File: config.mk
export PLATFORM = ihp-sg13g2
export DESIGN_NAME = multiplier_bus_driver
export DESIGN_NICKNAME = d
export VERILOG_FILES = /design/src/rtl/mul_bus_pkg.sv /design/src/rtl/mul_bus_rd_pipe.sv /design/src/rtl/multiplier_bus_driver.sv
export SDC_FILE = /design/constraint.sdc
export NUM_CORES = 1
export LEC_CHECK = 0
export ABC_CLOCK_PERIOD_IN_PS = 7270
export BUFFER_PORTS_ARGS = -buffer_cell sg13g2_buf_2
export CAP_MARGIN = 20
export CELL_PAD_IN_SITES_DETAIL_PLACEMENT = 1
export CELL_PAD_IN_SITES_GLOBAL_PLACEMENT = 2
export CORE_ASPECT_RATIO = 1.75
export CORE_UTILIZATION = 38
export DETAILED_ROUTE_END_ITERATION = 10
export PLACE_DENSITY_LB_ADDON = 0.1
export SLEW_MARGIN = 5
export SYNTH_ARGS = -nofsm -noshare
export SYNTH_HDL_FRONTEND = slang
export SYNTH_HIERARCHICAL = 1
export SYNTH_SLANG_ARGS = --single-unit
File: constraint.sdc
create_clock -name clk -period 7.27 [get_ports clk]
set_input_delay 0.3635 -clock clk [delete_from_list [all_inputs] [get_ports clk]]
set_output_delay 0.3635 -clock clk [all_outputs]
set_load 0.1 [all_outputs]
File: src/rtl/mul_bus_pkg.sv
// rtl/mul_bus_pkg.sv - register map, state encoding and helpers shared by the multiplier bus driver
package mul_bus_pkg;

    // Multiplier slave register map (word addresses)
    localparam logic [7:0] ADDR_MCAND_LO  = 8'h00;
    localparam logic [7:0] ADDR_MCAND_HI  = 8'h01;
    localparam logic [7:0] ADDR_MPLIER_LO = 8'h02;
    localparam logic [7:0] ADDR_MPLIER_HI = 8'h03;
    localparam logic [7:0] ADDR_OPSTART   = 8'h04;
    localparam logic [7:0] ADDR_OPCLEAR   = 8'h05;
    localparam logic [7:0] ADDR_INTR_EN   = 8'h06;
    localparam logic [7:0] ADDR_STATUS    = 8'h07;
    localparam logic [7:0] ADDR_RESULT0   = 8'h08;
    localparam logic [7:0] ADDR_RESULT1   = 8'h09;
    localparam logic [7:0] ADDR_RESULT2   = 8'h0A;
    localparam logic [7:0] ADDR_RESULT3   = 8'h0B;

    localparam int RESULT_WORDS  = 4;
    localparam int OPERAND_WORDS = 4;

    // Driver FSM encoding
    localparam logic [3:0] ST_IDLE     = 4'd0;
    localparam logic [3:0] ST_CLR0     = 4'd1;
    localparam logic [3:0] ST_INTEN    = 4'd2;
    localparam logic [3:0] ST_WR_OP    = 4'd3;
    localparam logic [3:0] ST_START    = 4'd4;
    localparam logic [3:0] ST_WAIT_INT = 4'd5;
    localparam logic [3:0] ST_RD_RES   = 4'd6;
    localparam logic [3:0] ST_CLR1     = 4'd7;
    localparam logic [3:0] ST_ABORT    = 4'd8;
    localparam logic [3:0] ST_DONE     = 4'd9;

    // Operand beat k goes to this register
    function automatic logic [7:0] operand_addr(input logic [1:0] idx);
        case (idx)
            2'd0:    operand_addr = ADDR_MCAND_LO;
            2'd1:    operand_addr = ADDR_MCAND_HI;
            2'd2:    operand_addr = ADDR_MPLIER_LO;
            default: operand_addr = ADDR_MPLIER_HI;
        endcase
    endfunction

    // Operand beat k carries this 32-bit slice: A lo, A hi, B lo, B hi
    function automatic logic [31:0] operand_word(input logic [63:0] a, input logic [63:0] b,
                                                 input logic [1:0] idx);
        case (idx)
            2'd0:    operand_word = a[31:0];
            2'd1:    operand_word = a[63:32];
            2'd2:    operand_word = b[31:0];
            default: operand_word = b[63:32];
        endcase
    endfunction

    // Result word k lives at this register
    function automatic logic [7:0] result_addr(input logic [1:0] idx);
        case (idx)
            2'd0:    result_addr = ADDR_RESULT0;
            2'd1:    result_addr = ADDR_RESULT1;
            2'd2:    result_addr = ADDR_RESULT2;
            default: result_addr = ADDR_RESULT3;
        endcase
    endfunction

endpackage

File: src/rtl/mul_bus_rd_pipe.sv
// rtl/mul_bus_rd_pipe.sv - RD_LAT-deep {valid,word_idx} shift aligning read-data captures to read issues
module mul_bus_rd_pipe #(
    parameter int RD_LAT = 1
) (
    input  logic       clk,
    input  logic       reset,
    input  logic       in_valid,
    input  logic [1:0] in_idx,
    output logic       out_valid,
    output logic [1:0] out_idx
);

    logic [RD_LAT-1:0]      vld_q, vld_d;
    logic [RD_LAT-1:0][1:0] idx_q, idx_d;

    // Shift each issued read one stage per cycle; the last stage marks the cycle its data is on S_dout
    always_comb begin
        vld_d    = '0;
        idx_d    = '0;
        vld_d[0] = in_valid;
        idx_d[0] = in_idx;
        for (int i = 1; i < RD_LAT; i++) begin
            vld_d[i] = vld_q[i-1];
            idx_d[i] = idx_q[i-1];
        end
    end

    // Pipeline registers, flushed by reset so no stale capture survives an abort
    always_ff @(posedge clk or posedge reset) begin
        if (reset) begin
            vld_q <= '0;
            idx_q <= '0;
        end else begin
            vld_q <= vld_d;
            idx_q <= idx_d;
        end
    end

    assign out_valid = vld_q[RD_LAT-1];
    assign out_idx   = idx_q[RD_LAT-1];

endmodule

File: src/rtl/multiplier_bus_driver.sv
// rtl/multiplier_bus_driver.sv - bus initiator running one 64x64 job through the Multiplier slave registers
module multiplier_bus_driver
    import mul_bus_pkg::*;
#(
    parameter int TIMEOUT_CYCLES = 1024,
    parameter int RD_LAT         = 1
) (
    input  logic         clk,
    input  logic         reset,
    input  logic         req_valid,
    output logic         req_ready,
    input  logic [63:0]  req_multiplicand,
    input  logic [63:0]  req_multiplier,
    output logic         resp_valid,
    input  logic         resp_ready,
    output logic [127:0] resp_result,
    output logic         resp_error,
    output logic         busy,
    output logic         S_sel,
    output logic         S_wr,
    output logic [7:0]   S_address,
    output logic [31:0]  S_din,
    input  logic [31:0]  S_dout,
    input  logic         m_interrupt
);

    localparam int TW = $clog2(TIMEOUT_CYCLES);

    logic [3:0]                    state_q, state_d;
    logic [2:0]                    beat_q, beat_d;
    logic [TW-1:0]                 tmo_q, tmo_d;
    logic [63:0]                   mcand_q, mcand_d;
    logic [63:0]                   mplier_q, mplier_d;
    logic [RESULT_WORDS-1:0][31:0] result_q, result_d;
    logic                          error_q, error_d;
    logic                          resp_valid_q, resp_valid_d;
    logic                          req_ready_q, req_ready_d;
    logic                          busy_q, busy_d;
    logic                          sel_q, sel_d;
    logic                          wr_q, wr_d;
    logic [7:0]                    addr_q, addr_d;
    logic [31:0]                   din_q, din_d;
    logic                          cap_valid;
    logic [1:0]                    cap_idx;

    // Reads on the bus are tracked so each S_dout sample lands in the right result word
    mul_bus_rd_pipe #(.RD_LAT(RD_LAT)) u_rd_pipe (
        .clk       (clk),
        .reset     (reset),
        .in_valid  (sel_q & ~wr_q),
        .in_idx    (addr_q[1:0]),
        .out_valid (cap_valid),
        .out_idx   (cap_idx)
    );

    // Next-state, beat/timeout counters, operand capture and result assembly
    always_comb begin
        state_d  = state_q;
        beat_d   = beat_q;
        tmo_d    = tmo_q;
        mcand_d  = mcand_q;
        mplier_d = mplier_q;
        result_d = result_q;
        error_d  = error_q;
        case (state_q)
            ST_IDLE: begin
                if (req_valid) begin
                    mcand_d  = req_multiplicand;
                    mplier_d = req_multiplier;
                    result_d = '0;
                    error_d  = 1'b0;
                    state_d  = ST_CLR0;
                end
            end
            ST_CLR0:  state_d = ST_INTEN;
            ST_INTEN: begin
                beat_d  = 3'd0;
                state_d = ST_WR_OP;
            end
            ST_WR_OP: begin
                if (beat_q == 3'(OPERAND_WORDS - 1)) begin
                    state_d = ST_START;
                end else begin
                    beat_d = beat_q + 3'd1;
                end
            end
            ST_START: begin
                tmo_d   = '0;
                state_d = ST_WAIT_INT;
            end
            ST_WAIT_INT: begin
                // Interrupt is checked first so it wins over the terminal count
                if (m_interrupt) begin
                    beat_d  = 3'd0;
                    state_d = ST_RD_RES;
                end else if (tmo_q == TW'(TIMEOUT_CYCLES - 1)) begin
                    state_d = ST_ABORT;
                end else begin
                    tmo_d = tmo_q + TW'(1);
                end
            end
            ST_RD_RES: begin
                if (beat_q != 3'(RESULT_WORDS)) begin
                    beat_d = beat_q + 3'd1;
                end
                if (cap_valid) begin
                    result_d[cap_idx] = S_dout;
                    if (cap_idx == 2'(RESULT_WORDS - 1)) begin
                        state_d = ST_CLR1;
                    end
                end
            end
            ST_CLR1:  state_d = ST_DONE;
            ST_ABORT: begin
                error_d  = 1'b1;
                result_d = '0;
                state_d  = ST_DONE;
            end
            ST_DONE: begin
                if (resp_ready) begin
                    state_d = ST_IDLE;
                end
            end
            default:  state_d = ST_IDLE;
        endcase
    end

    // Bus beat and client handshake outputs are decoded from the upcoming state so they come straight off flops
    always_comb begin
        sel_d        = 1'b0;
        wr_d         = 1'b0;
        addr_d       = 8'h00;
        din_d        = 32'h0;
        req_ready_d  = (state_d == ST_IDLE);
        busy_d       = (state_d != ST_IDLE);
        resp_valid_d = (state_d == ST_DONE);
        case (state_d)
            ST_CLR0, ST_CLR1, ST_ABORT: begin
                sel_d  = 1'b1;
                wr_d   = 1'b1;
                addr_d = ADDR_OPCLEAR;
                din_d  = 32'd1;
            end
            ST_INTEN: begin
                sel_d  = 1'b1;
                wr_d   = 1'b1;
                addr_d = ADDR_INTR_EN;
                din_d  = 32'd1;
            end
            ST_WR_OP: begin
                sel_d  = 1'b1;
                wr_d   = 1'b1;
                addr_d = operand_addr(beat_d[1:0]);
                din_d  = operand_word(mcand_q, mplier_q, beat_d[1:0]);
            end
            ST_START: begin
                sel_d  = 1'b1;
                wr_d   = 1'b1;
                addr_d = ADDR_OPSTART;
                din_d  = 32'd1;
            end
            ST_RD_RES: begin
                if (beat_d < 3'(RESULT_WORDS)) begin
                    sel_d  = 1'b1;
                    addr_d = result_addr(beat_d[1:0]);
                end
            end
            default: ;
        endcase
    end

    // State, counters, data registers and registered outputs
    always_ff @(posedge clk or posedge reset) begin
        if (reset) begin
            state_q      <= ST_IDLE;
            beat_q       <= '0;
            tmo_q        <= '0;
            mcand_q      <= '0;
            mplier_q     <= '0;
            result_q     <= '0;
            error_q      <= 1'b0;
            resp_valid_q <= 1'b0;
            req_ready_q  <= 1'b1;
            busy_q       <= 1'b0;
            sel_q        <= 1'b0;
            wr_q         <= 1'b0;
            addr_q       <= '0;
            din_q        <= '0;
        end else begin
            state_q      <= state_d;
            beat_q       <= beat_d;
            tmo_q        <= tmo_d;
            mcand_q      <= mcand_d;
            mplier_q     <= mplier_d;
            result_q     <= result_d;
            error_q      <= error_d;
            resp_valid_q <= resp_valid_d;
            req_ready_q  <= req_ready_d;
            busy_q       <= busy_d;
            sel_q        <= sel_d;
            wr_q         <= wr_d;
            addr_q       <= addr_d;
            din_q        <= din_d;
        end
    end

    assign req_ready   = req_ready_q;
    assign busy        = busy_q;
    assign resp_valid  = resp_valid_q;
    assign resp_result = result_q;
    assign resp_error  = error_q;
    assign S_sel       = sel_q;
    assign S_wr        = wr_q;
    assign S_address   = addr_q;
    assign S_din       = din_q;

endmodule
# After elaboration in Yosys (flattened, before gate mapping)
# Index checks and enable logic that the tools add are counted.
word_totals:
  out_inout_bits: 174
  ff_bits: 322
  inputBits: 165
  wordCells: 101
op_classes:
  n_mux: 32
  magnitude_cmp: 3
  n_reduce_logical: 16
  addsub: 2
  eq_ne: 27
  bitwise_logic: 2
op_table:
  columns: ["op", "n"]
  rows:
  - ["$pmux 128 s3", 1]
  - ["$mux 128", 2]
  - ["$bwmux 128", 1]
  - ["$pmux 32 s3", 1]
  - ["$demux 32 s2", 1]
  - ["$pmux 32 s2", 1]
  - ["$pmux 4 s9", 1]
  - ["$mux 32", 1]
  - ["$mux 4", 8]
  - ["$eq 4x3->1 const B", 7]
  - ["$mux 10", 2]
  - ["$pmux 10 s2", 1]
  - ["$pmux 4 s5", 1]
  - ["$eq 4x2->1 const B", 4]
  - ["$eq 4x4->1 const B", 4]
  - ["$pmux 2 s3", 2]
  - ["$pmux 3 s4", 1]
  - ["$add 10x1->10 const B", 1]
  - ["$eq 10x10->1 const B", 1]
  - ["$mux 3", 3]
  - ["$eq 4x1->1 const B", 2]
  - ["$logic_not 4->1", 2]
  - ["$ne 2x2->1 const B", 3]
  - ["$reduce_and 3->1", 2]
  - ["23 further kinds", 29]

# Depth between registers and ports, before layout
# Gate-level depths: netlist (run 1).
depth:
  word_depth: 7
  ltp_mapped: 11
  ltp_nobuf: 6

# By module
# The synthesis (run 1) kept the hierarchy.
by_module_without_submodules:
  columns: ["mod", "instances", "seq_area_each_um2", "cells_per_inst", "area_per_inst_um2"]
  rows:
  - ["multiplier_bus_driver", 1, 15431.5, 1140, 24607.4]
  - ["mul_bus_rd_pipe", 1, 147.0, 4, 154.2]

# Worst setup path after synthesis (run 1)
# OpenSTA, ideal clock, no wires.
synth_timing:
  path_kind: "reg2reg"
  start: "register state_q[3]"
  end: "register din_q[12], in the netlist S_din[12]"
  required_ns: 7.151
  arrival_ns: 1.218
  path_slack_ns: 5.933
  n_path_buf: 5
  period_less_slack_ns: 1.337
  stages_incl_launch_ff: 12
  setup_time_ns: 0.119
  cell_sequence: "dfrbpq_1 > buf_4 > nor2b_2 > buf_8 > nand4_1 > a221oi_1 > buf_4 > nor2_1 > buf_4 > buf_8 > mux2_1 > a21o_1"
synth_between:
  elab_chain_cells: 6
  word_cells_on_any_way: 32
  cone_classes: "eq/ne: 17; mux: 11; reduce/logical: 4"
synth_lines:
  columns: ["element", "line", "text"]
  rows:
  - ["from (decl)", "multiplier_bus_driver.sv:29", "logic [3:0] state_q, state_d;"]
  - ["from (signal assigned)", "multiplier_bus_driver.sv:190", "state_q <= state_d;"]
  - ["$eq 4x4->1, or another cell as far along", "multiplier_bus_driver.sv:65", "case (state_q)"]
  - ["$reduce_or 2->1 (no line), or another cell as far along", null, null]
  - ["$pmux 4 s9", "multiplier_bus_driver.sv:65", null]
  - ["$eq 4x3->1, or another cell as far along", "multiplier_bus_driver.sv:137", "case (state_d)"]
  - ["$reduce_or 5->1 (no line)", null, null]
  - ["$pmux 32 s2 (*)", "multiplier_bus_driver.sv:137", null]
  - ["named net din_d[12]", "multiplier_bus_driver.sv:42", "logic [31:0] din_q, din_d;"]
  - ["to (signal assigned)", "multiplier_bus_driver.sv:203", "din_q <= din_d;"]
  - ["to (decl)", "multiplier_bus_driver.sv:42", null]
# Mark *: on every way through the listed nets, which the timed path passes. The rest lies on a longest branch.
# A chain may end at the register's enable or synchronous reset.

# Final worst setup path (run 1)
layout_timing:
  start: "register state_q[0]"
  end: "register din_q[24], in the netlist S_din[24]"
# The elaborated chain is that of the path after synthesis.

==> impl_metrics.env, run 1 <==
export IMPL_status="complete, no violations"
export IMPL_max_slew_worst_pin_slew_ns=0.6122
export IMPL_cp_arrival_ns=2.84
export IMPL_critical_path_class="register to register"
export IMPL_cts_inserted_buffers=49
export IMPL_min_path_type="register to register"
export IMPL_layout_commonest_cell="buf_2"
export IMPL_pin_count=339
export IMPL_fp_coreArea_mm2=0.06403
export IMPL_num_vias=9820
export IMPL_avgSynthCellArea_um2=21.65
export IMPL_period_share_pct=37.02
export IMPL_syn2layout_area_growth_pct=21.23
export IMPL_cts_setup_buffers=0
export IMPL_totalWireLength_um=59160
export IMPL_drc=0
export IMPL_whs_path_depth=0
export IMPL_worst_slack_ns=4.578
export IMPL_ir_drop_uv=5009
export IMPL_p_leak_nw=2212
export IMPL_synth_warnings=4
export IMPL_portBuffers=334
export IMPL_synth_cell_types=36
export IMPL_r2r_end="S_din[24]"
export IMPL_ctsHoldBuffers=0
export IMPL_grt_util_all_layers_pct=9.103
export IMPL_cp_max_fo=8
export IMPL_numClockSinks=318
export IMPL_cts_tree="built"
export IMPL_maxSlewHeadroom_pct=75.58
export IMPL_drt_pass1_iterations=4
export IMPL_grt_max_degree=9
export IMPL_path_clk_slew_ns=0.03
export IMPL_die_area_mm2=0.08497
export IMPL_r2r_cells=11
export IMPL_setup_violations=0
export IMPL_crit_path_end_kind="register"
export IMPL_overflow=0
export IMPL_grt_pass1_vias=10970
export IMPL_critPathLaunch="state_q[0]"
export IMPL_hold_path_startpoint="S_address[1]"
export IMPL_hold_viol=0
export IMPL_placement_rows=88
export IMPL_rsz0062_at_grt="false"
export IMPL_nets=1746
export IMPL_nWellTaps=0
export IMPL_worstSkewPairLatency_ns=0.27
export IMPL_reg2reg_slack_ns=4.58
export IMPL_min_to="u_rd_pipe/out_idx[1]"
export IMPL_clk_path_buf_depth=3
export IMPL_syn_cell_area_mm2=0.02477
export IMPL_grt_pass1_wl_um=87000
export IMPL_die_w_um=228.0
export IMPL_finalSetupTns_ns=0
export IMPL_r2r_start="state_q[0]"
export IMPL_synthCells=1144
export IMPL_h_tree_depth=3
export IMPL_drt_iter0_markers=387
export IMPL_timing_fmax_mhz=371.5
export IMPL_critPathLaunchType="register"
export IMPL_required_ns=7.42
export IMPL_die_h_um=372.7
export IMPL_via_per_inst=6.215
export IMPL_pre_cts_ws_ns=4.538
export IMPL_wl_per_cell_um=37.44
export IMPL_diodes=0
export IMPL_finalClockSkew_ns=0.008073
export IMPL_min_period_ns=2.692
export IMPL_hpwl_um=47740
export IMPL_cap_viol_max_count=0
export IMPL_start_util_pct=38.68
export IMPL_synth_seq_cells=318
export IMPL_drtAntennaViolNets=0
export IMPL_drive_above_1_share_pct=25.19
export IMPL_globalplace_congestion=0.5554
export IMPL_final_max_slew_viol_count=0
export IMPL_placed_cell_area_mm2=0.02779
export IMPL_drv_fanout=0
export IMPL_final_cell_area_mm2=0.03002
export IMPL_postCtsResizedCells=0
export IMPL_ys_seq_area_share_pct=62.91
export IMPL_mostFrequentLayoutCells="buf_2, dfrbpq_1, mux2_1, inv_1, buf_1"
export IMPL_cts_root_buf="buf_16"
export IMPL_power_density_mw_per_mm2=214.2
export IMPL_antenna_found_initial=0
## layout make-up
class	count	area [um^2]
clock buffer	49	2223
multi-input combinational	583	7312
sequential	318	15580
fill	4047	34000
timing repair buffer	476	4061
tie	4	29.03
inverter	149	814.7
clock inverter	1	7.258
## how the worst max path moves through the flow
stage | to | cells after the start
finish | S_din[24] | 11
global route | S_din[24] | 11
CTS | S_din[26] | 11
detailed placement | S_din[24] | 11
global placement | S_din[23] | 11
floorplan | S_address[0] | 1
## flip-flops by register name, indices dropped and copies added (netlist names), 2 cells and up
register,flops
resp_result,128
S_address,4
u_rd_pipe/out_idx,2
beat_q,3
tmo_q,10
state_q,4
S_din,32
mcand_q,64
mplier_q,64
## cells by family after synthesis
logic type | after synthesis | synth area share [%]
DFF | 318 | 62.91
buffers and inverters | 242 | 7.547
muxes | 160 | 11.72
and+or+nand+nor | 147 | 6.031
xor gates and xnor gates | 2 | 0.1172
AOI/OAI and AO/OA | 274 | 11.64
other | 1 | 0.02931
## critical path: stages (launching register included)
cell and delay, ns:
dfrbpq_1 0.20, buf_1 0.17, inv_2 0.11, nor3_1 0.20, a221oi_1 0.32, nor2_1 0.29, buf_1 0.27, buf_1 0.23
buf_1 0.19, buf_1 0.25, mux2_1 0.22, a21o_1 0.12
## metal layers
metal   routed length [um]  track usage [%]  up-vias
Metal5                   0                0        -
Metal4                 405          0.05078        0
Metal1                   -                -     5095
Metal2               29700            21.23     4662
Metal3               29050            15.59       63
## cell usage after synthesis
| master | n | area (um^2) |
|---|---|---|
| or2_1 | 2 | 18.14 |
| a221oi_1 | 5 | 72.58 |
| nor4_2 | 2 | 43.55 |
| tielo | 1 | 7.258 |
| and2_1 | 11 | 99.79 |
| a21oi_1 | 41 | 372.0 |
| buf_2 | 52 | 471.7 |
| nor3_2 | 3 | 48.99 |
| xor2_1 | 2 | 29.03 |
| a22oi_1 | 130 | 1410 |
| and4_1 | 2 | 29.03 |
| nand3b_1 | 34 | 431.8 |
| dfrbpq_1 | 318 | 15580 |
| or4_1 | 2 | 29.03 |
| buf_4 | 7 | 101.6 |
| nand2_1 | 20 | 145.2 |
| nor2b_2 | 3 | 38.10 |
| nor2_1 | 21 | 152.4 |
| a21o_1 | 38 | 482.6 |
| nor4_1 | 2 | 21.77 |
| nand4_1 | 7 | 76.20 |
| mux2_1 | 160 | 2903 |
| nor2b_1 | 11 | 99.79 |
| nor3_1 | 5 | 45.36 |
| buf_8 | 12 | 283.0 |
| buf_1 | 21 | 152.4 |
| nand2_2 | 2 | 21.77 |
| inv_1 | 147 | 800.2 |
| or2_2 | 1 | 10.89 |
| inv_2 | 2 | 14.52 |
| buf_16 | 1 | 45.36 |
| nand3_1 | 10 | 90.72 |
| o21ai_1 | 60 | 544.3 |
| nand2b_2 | 1 | 14.52 |
| nand2b_1 | 7 | 63.50 |
| or3_1 | 1 | 12.70 |
## through the flow
| step | hold WS, ns | total power, W | utilization, % | std cells |
|---|---|---|---|---|
| finish | 0.2206 | 0.006431 | 46.89 | 1580 |
| global placement | 0.2046 | 0.004951 | 43.41 | 1530 |
| CTS | 0.2212 | 0.006477 | 46.89 | 1580 |
| detailed placement | 0.2126 | 0.004975 | 43.41 | 1530 |
| floorplan | 0.2635 | 0.004647 | - | 1147 |
| global route | 0.2334 | 0.006701 | 46.89 | 1580 |
## power by group
part	switching [W]	total, W	internal, W
clock network	0.000508	0.00149	0.000981
logic	0.000967	0.00170	0.000730
registers	0.000184	0.00324	0.00306
total	0.00166	0.00643	0.00477
(Power assumes the default switching activity.)
==> inputs of run 2 (changes only) <==
Settings changed: ABC_AREA from default to 1, ABC_CLOCK_PERIOD_IN_PS 7270 to 2500, CORE_UTILIZATION 38 to 37.
Clock period 7.27 ns to 2.5 ns, I/O delays scaled along.
==> impl_metrics.env, run 2 <==
export IMPL_status="complete, no violations"
export IMPL_ctsHoldBuffers=0
export IMPL_wl_per_cell_um=36.92
export IMPL_ys_seq_area_share_pct=66.77
export IMPL_combPwrFrac_pct=24.8
export IMPL_cap_viol_max_count=0
export IMPL_synth_warnings=4
export IMPL_synth_seq_cells=318
export IMPL_synthTopCellsByArea="dfrbpq_1, mux2_1, o21ai_1"
export IMPL_reg2reg_slack_ns=0.55
export IMPL_switching_share_pct=27.17
export IMPL_yosysTopAreaCell="dfrbpq_1"
export IMPL_crit_path_end_kind="register"
export IMPL_whs_path_depth=3
export IMPL_finalClockSkew_ns=0.005066
export IMPL_cp_max_fo=8
export IMPL_final_max_slew_viol_count=0
export IMPL_postCtsResizedCells=0
export IMPL_cts_inserted_buffers=49
export IMPL_syn_cell_area_mm2=0.02333
export IMPL_r2r_cells=9
export IMPL_power_density_mw_per_mm2=630.5
export IMPL_avgSynthCellArea_um2=21.66
export IMPL_via_per_inst=6.088
export IMPL_hpwl_um=45550
export IMPL_hold_path_startpoint="req_multiplicand[0]"
export IMPL_post_route_util_pct=46.77
export IMPL_drt_iter0_markers=366
export IMPL_mostFrequentLayoutCells="buf_2, dfrbpq_1, nand2_1, o21ai_1, buf_1"
export IMPL_critical_path_class="register to register"
export IMPL_path_clk_slew_ns=0.03
export IMPL_drc=0
export IMPL_synth_cell_types=26
export IMPL_grt_pass1_wl_um=82830
export IMPL_drive_above_1_share_pct=27.30
export IMPL_finalPower_w=0.01834
export IMPL_seqPwrFrac_pct=51.5
export IMPL_cts_tree="built"
export IMPL_die_w_um=224.8
export IMPL_overflow=0
export IMPL_synthCells=1077
export IMPL_layout_commonest_cell="buf_2"
export IMPL_drtAntennaViolNets=0
export IMPL_die_h_um=367.2
export IMPL_p_leak_nw=2146
export IMPL_placed_cell_area_mm2=0.02678
export IMPL_cp_arrival_ns=2.08
export IMPL_cts_root_buf="buf_16"
export IMPL_yosys_top_cells_count="dfrbpq_1, nand2_1, o21ai_1"
export IMPL_grt_max_degree=9
export IMPL_grt_util_all_layers_pct=8.914
export IMPL_r2r_start="state_q[3]"
export IMPL_diodes=0
export IMPL_largest_reg_flops=128
export IMPL_max_slew_worst_pin_slew_ns=0.6002
export IMPL_syn2layout_area_growth_pct=24.67
export IMPL_nWellTaps=0
export IMPL_min_path_type="input port to register"
export IMPL_drt_pass1_iterations=4
export IMPL_antenna_found_initial=0
export IMPL_p_int_w=0.01335
export IMPL_cp_slowest_cell="o21ai_1"
export IMPL_clk_path_buf_depth=3
export IMPL_period_share_pct=78.15
export IMPL_min_period_ns=1.954
export IMPL_rsz0062_at_grt="false"
export IMPL_yosysMostFrequentCell="dfrbpq_1"
export IMPL_placement_rows=87
export IMPL_setup_violations=0
export IMPL_start_util_pct=37.52
export IMPL_fp_coreArea_mm2=0.06219
export IMPL_h_tree_depth=3
export IMPL_num_vias=9388
export IMPL_grt_pass1_vias=10578
export IMPL_worstSkewPairLatency_ns=0.27
export IMPL_switchingPower_w=0.004983
export IMPL_ys_flop_type="dfrbpq_1"
export IMPL_ir_drop_uv=10780
export IMPL_maxSlewHeadroom_pct=76.06
export IMPL_final_cell_count_no_fill=1542
export IMPL_numClockSinks=318
export IMPL_required_ns=2.63
export IMPL_r2r_end="resp_result[56]"
export IMPL_finalSetupTns_ns=0
export IMPL_clkPwrFrac_pct=23.7
export IMPL_path_cells="inv_2 > nand2_2 > nor2_2 > nand2_2 > o21ai_1 > buf_1 > buf_1 > nand3_1 > o21ai_1"
export IMPL_nets=1708
export IMPL_critPathLaunchType="register"
export IMPL_cts_setup_buffers=0
export IMPL_yosys_area_top_type_share_pct=66.77
export IMPL_totalWireLength_um=56930
export IMPL_drv_fanout=0
export IMPL_min_to="mcand_q[0]"
export IMPL_die_area_mm2=0.08256
export IMPL_placed_cells=1487
export IMPL_final_cell_area_mm2=0.02909
export IMPL_portBuffers=334
export IMPL_globalplace_congestion=0.5572
export IMPL_hold_viol=0
export IMPL_pin_count=339
export IMPL_slowest_delay_ns=0.37
export IMPL_timing_fmax_mhz=511.9
[run 2: cell families (layout without fill, tap and decap cells)]
group | Yosys count | after routing | synth area share [%]
buf+inv | 118 | 580 | 4.052
mux | 124 | 124 | 9.643
flops | 318 | 318 | 66.77
compound gates | 255 | 255 | 10.42
simple gates | 261 | 261 | 9.083
other cells | 1 | 4 | 0.03111
[run 2: how the worst max path moves through the flow]
| stage | startpoint | to | slack (ns) | cells after the start |
|---|---|---|---|---|
| 2_1_floorplan | reset | S_address[0] | 0.80 | 1 |
| 3_3_place_gp | state_q[0] | S_din[5] | 0.65 | 14 |
| 3_5_place_dp | state_q[3] | resp_result[118] | 0.55 | 9 |
| 4_1_cts | state_q[3] | resp_result[118] | 0.53 | 9 |
| 5_1_grt | state_q[0] | S_din[5] | 0.34 | 14 |
| 6_report | state_q[3] | resp_result[56] | 0.55 | 9 |
[run 2: layer usage]
metal	track usage (%)	routed length, um	vias up
Metal5	0	0	-
Metal4	0	203	0
Metal3	15.94	28750	43
Metal2	20.02	27980	4424
Metal1	-	-	4921
[run 2: area by class of cell]
class / instances / area [um^2]
Tie cell: 4 / 29.03
Clock inverter: 1 / 7.258
Timing Repair Buffer: 487 / 4200
Inverter: 43 / 248.6
Sequential cell: 318 / 15580
Fill cell: 3992 / 33110
Multi-Input combinational cell: 640 / 6802
Clock buffer: 49 / 2223
[run 2: metrics by stage]
stage | hold slack, ns | worst slack (ns)
after floorplan | 0.2391 | 0.7957
after global placement | 0.2238 | 0.6498
after detailed placement | 0.2189 | 0.5478
after CTS | 0.002921 | 0.5317
after global routing | 0.0003848 | 0.3422
final | 0.04147 | 0.5464
[run 2: power groups by stage]
stage / Clock (W) / Sequential (W) / Combinational, W
2_1_floorplan: 0 / 0.0103 / 0.00264
3_5_place_dp: 0 / 0.00950 / 0.00460
6_report: 0.00435 / 0.00944 / 0.00455
5_1_grt: 0.00457 / 0.00956 / 0.00495
3_3_place_gp: 0 / 0.00952 / 0.00454
4_1_cts: 0.00439 / 0.00947 / 0.00461
[run 2: critical path: cells and delay by family (launching register included)]
| kind | cells | cell delay (ns) |
|---|---|---|
| AO/OA/AOI/OAI | 2 | 0.51 |
| flip-flops | 1 | 0.21 |
| buffers and inverters | 3 | 0.53 |
| AND/OR/NAND/NOR | 4 | 0.58 |
==> inputs of run 3 (changes only) <==
Settings changed: ABC_CLOCK_PERIOD_IN_PS 2500 to 1820.
Clock period 2.5 ns to 1.82 ns, I/O delays scaled along.
==> impl_metrics.env, run 3 (same netlist as run 2, synthesis figures left out) <==
export IMPL_period_share_pct=91.99
export IMPL_path_cells="inv_2 > nand2_2 > nor2_2 > nand2_2 > buf_1 > o21ai_1 > buf_8 > buf_8 > buf_1 > nand3_1 > o21ai_1"
export IMPL_grt_pass1_wl_um=87780
export IMPL_placement_rows=87
export IMPL_critPathTopFamily="buffers and inverters"
export IMPL_nets=1872
export IMPL_metal4_length_um=274
export IMPL_die_area_mm2=0.08256
export IMPL_start_util_pct=37.52
export IMPL_hold_path_startpoint="req_multiplier[45]"
export IMPL_worst_slack_ns=0.1458
export IMPL_h_tree_depth=3
export IMPL_path_clk_slew_ns=0.02
export IMPL_min_path_type="input port to register"
export IMPL_drt_iter0_markers=383
export IMPL_worstSkewPairLatency_ns=0.27
export IMPL_diodes=0
export IMPL_grt_max_degree=9
export IMPL_setup_violations=0
export IMPL_rsz0062_at_grt="false"
export IMPL_crit_cells=11
export IMPL_post_route_util_pct=50.93
export IMPL_hpwl_um=46480
export IMPL_layout_commonest_cell="buf_2"
export IMPL_critPathLaunchType="register"
export IMPL_multiInputGateArea_mm2=0.006809
export IMPL_critPathLaunch="state_q[3]"
export IMPL_drt_pass1_iterations=4
export IMPL_drive_above_1_share_pct=26.61
export IMPL_required_ns=1.95
export IMPL_r2r_start="state_q[3]"
export IMPL_drv_fanout=0
export IMPL_finalSetupTns_ns=0
export IMPL_largest_reg_flops=128
export IMPL_cts_inserted_buffers=49
export IMPL_drt_metal2_wl_um=30670
export IMPL_slowest_delay_ns=0.23
export IMPL_cp_max_fo=8
export IMPL_mostFrequentLayoutCells="buf_2, dfrbpq_1, buf_1, nand2_1, o21ai_1"
export IMPL_pre_cts_ws_ns=0.08271
export IMPL_reg2reg_slack_ns=0.15
export IMPL_critical_path_class="register to register"
export IMPL_maxSlewHeadroom_pct=88.87
export IMPL_nWellTaps=0
export IMPL_cts_tree="built"
export IMPL_drtAntennaViolNets=0
export IMPL_die_h_um=367.2
export IMPL_via_per_inst=5.945
export IMPL_max_slew_worst_pin_slew_ns=0.2792
export IMPL_timing_fmax_mhz=597.3
export IMPL_final_max_slew_viol_count=0
export IMPL_power_density_mw_per_mm2=820.4
export IMPL_clk_path_buf_depth=3
export IMPL_placed_cell_area_mm2=0.02722
export IMPL_num_vias=10142
export IMPL_totalWireLength_um=59550
export IMPL_die_w_um=224.8
export IMPL_r2r_cells=11
export IMPL_cp_arrival_ns=1.80
export IMPL_crit_path_end_kind="register"
export IMPL_cp_endpoint="resp_result[19]"
export IMPL_syn2layout_area_growth_pct=35.75
export IMPL_hold_viol=0
export IMPL_portBuffers=334
export IMPL_pin_count=339
export IMPL_wl_per_cell_um=34.90
export IMPL_cp_num_buf_inv=5
export IMPL_cap_viol_max_count=0
export IMPL_r2r_end="resp_result[19]"
export IMPL_fp_coreArea_mm2=0.06219
export IMPL_min_period_ns=1.674
export IMPL_numClockSinks=318
export IMPL_fill_cells=3850
export IMPL_ir_drop_uv=12650
export IMPL_drc=0
export IMPL_grt_util_all_layers_pct=9.358
export IMPL_wl_metal3_um=28600
export IMPL_globalplace_congestion=0.5563
export IMPL_cts_root_buf="buf_16"
export IMPL_overflow=0
export IMPL_final_cell_area_mm2=0.03167
export IMPL_finalClockSkew_ns=0.006359
export IMPL_status="complete, no violations"
export IMPL_p_leak_nw=2028
export IMPL_antenna_found_initial=0
export IMPL_cp_slowest_cell="nand3_1"
export IMPL_grt_pass1_vias=11161
export IMPL_holdWs_ns=0.03267
export IMPL_seq_area_mm2=0.01558
-- run 3: timing repair --
action / 4_1_cts / 5_1_grt
endpoints found under the setup margin: 0 / 52
hold buffers: 122 / 2
hold endpoints to repair: 122 / 2
gates resized for setup: 0 / 1
setup buffers: 0 / 12
-- run 3: final cells by class --
type,instances,area share [%]
flip-flops and latches,318,49.18
multi-input cells,640,21.50
repair buffers,651,21.40
clock buffers,49,7.017
inverters,43,0.7848
tie cells,4,0.09165
clock inverters,1,0.02291
-- run 3: how the worst min path moves through the flow --
stage | endpoint | slack [ns] | cells after the start
6_report | mplier_q[45] | 0.03 | 2
2_1_floorplan | mcand_q[0] | 0.21 | 2
4_1_cts | mplier_q[45] | 0.0005 | 2
3_3_place_gp | u_rd_pipe/out_idx[0] | 0.22 | 0
5_1_grt | mplier_q[49] | 0.0002 | 2
3_5_place_dp | u_rd_pipe/out_idx[0] | 0.21 | 0
-- run 3: report_power, final --
part / switching (W) / internal, W
clock network: 0.00202 / 0.00392
logic: 0.00431 / 0.00277
registers: 0.000689 / 0.0123
total: 0.00702 / 0.0190
-- run 3: layer usage --
metal	share of wire, %	vias to the layer above	global-route usage, %
Metal1	-	5258	-
Metal2	52	4845	22.17
Metal3	48	39	15.83
Metal4	0.46	0	0
Metal5	0	-	0
-- run 3: stage by stage --
stage | total power (W) | cells
after floorplan | 0.01774 | 1080
after global placement | 0.01966 | 1520
after detailed placement | 0.01978 | 1520
after CTS | 0.02591 | 1692
after global routing | 0.02705 | 1706
final | 0.02598 | 1706
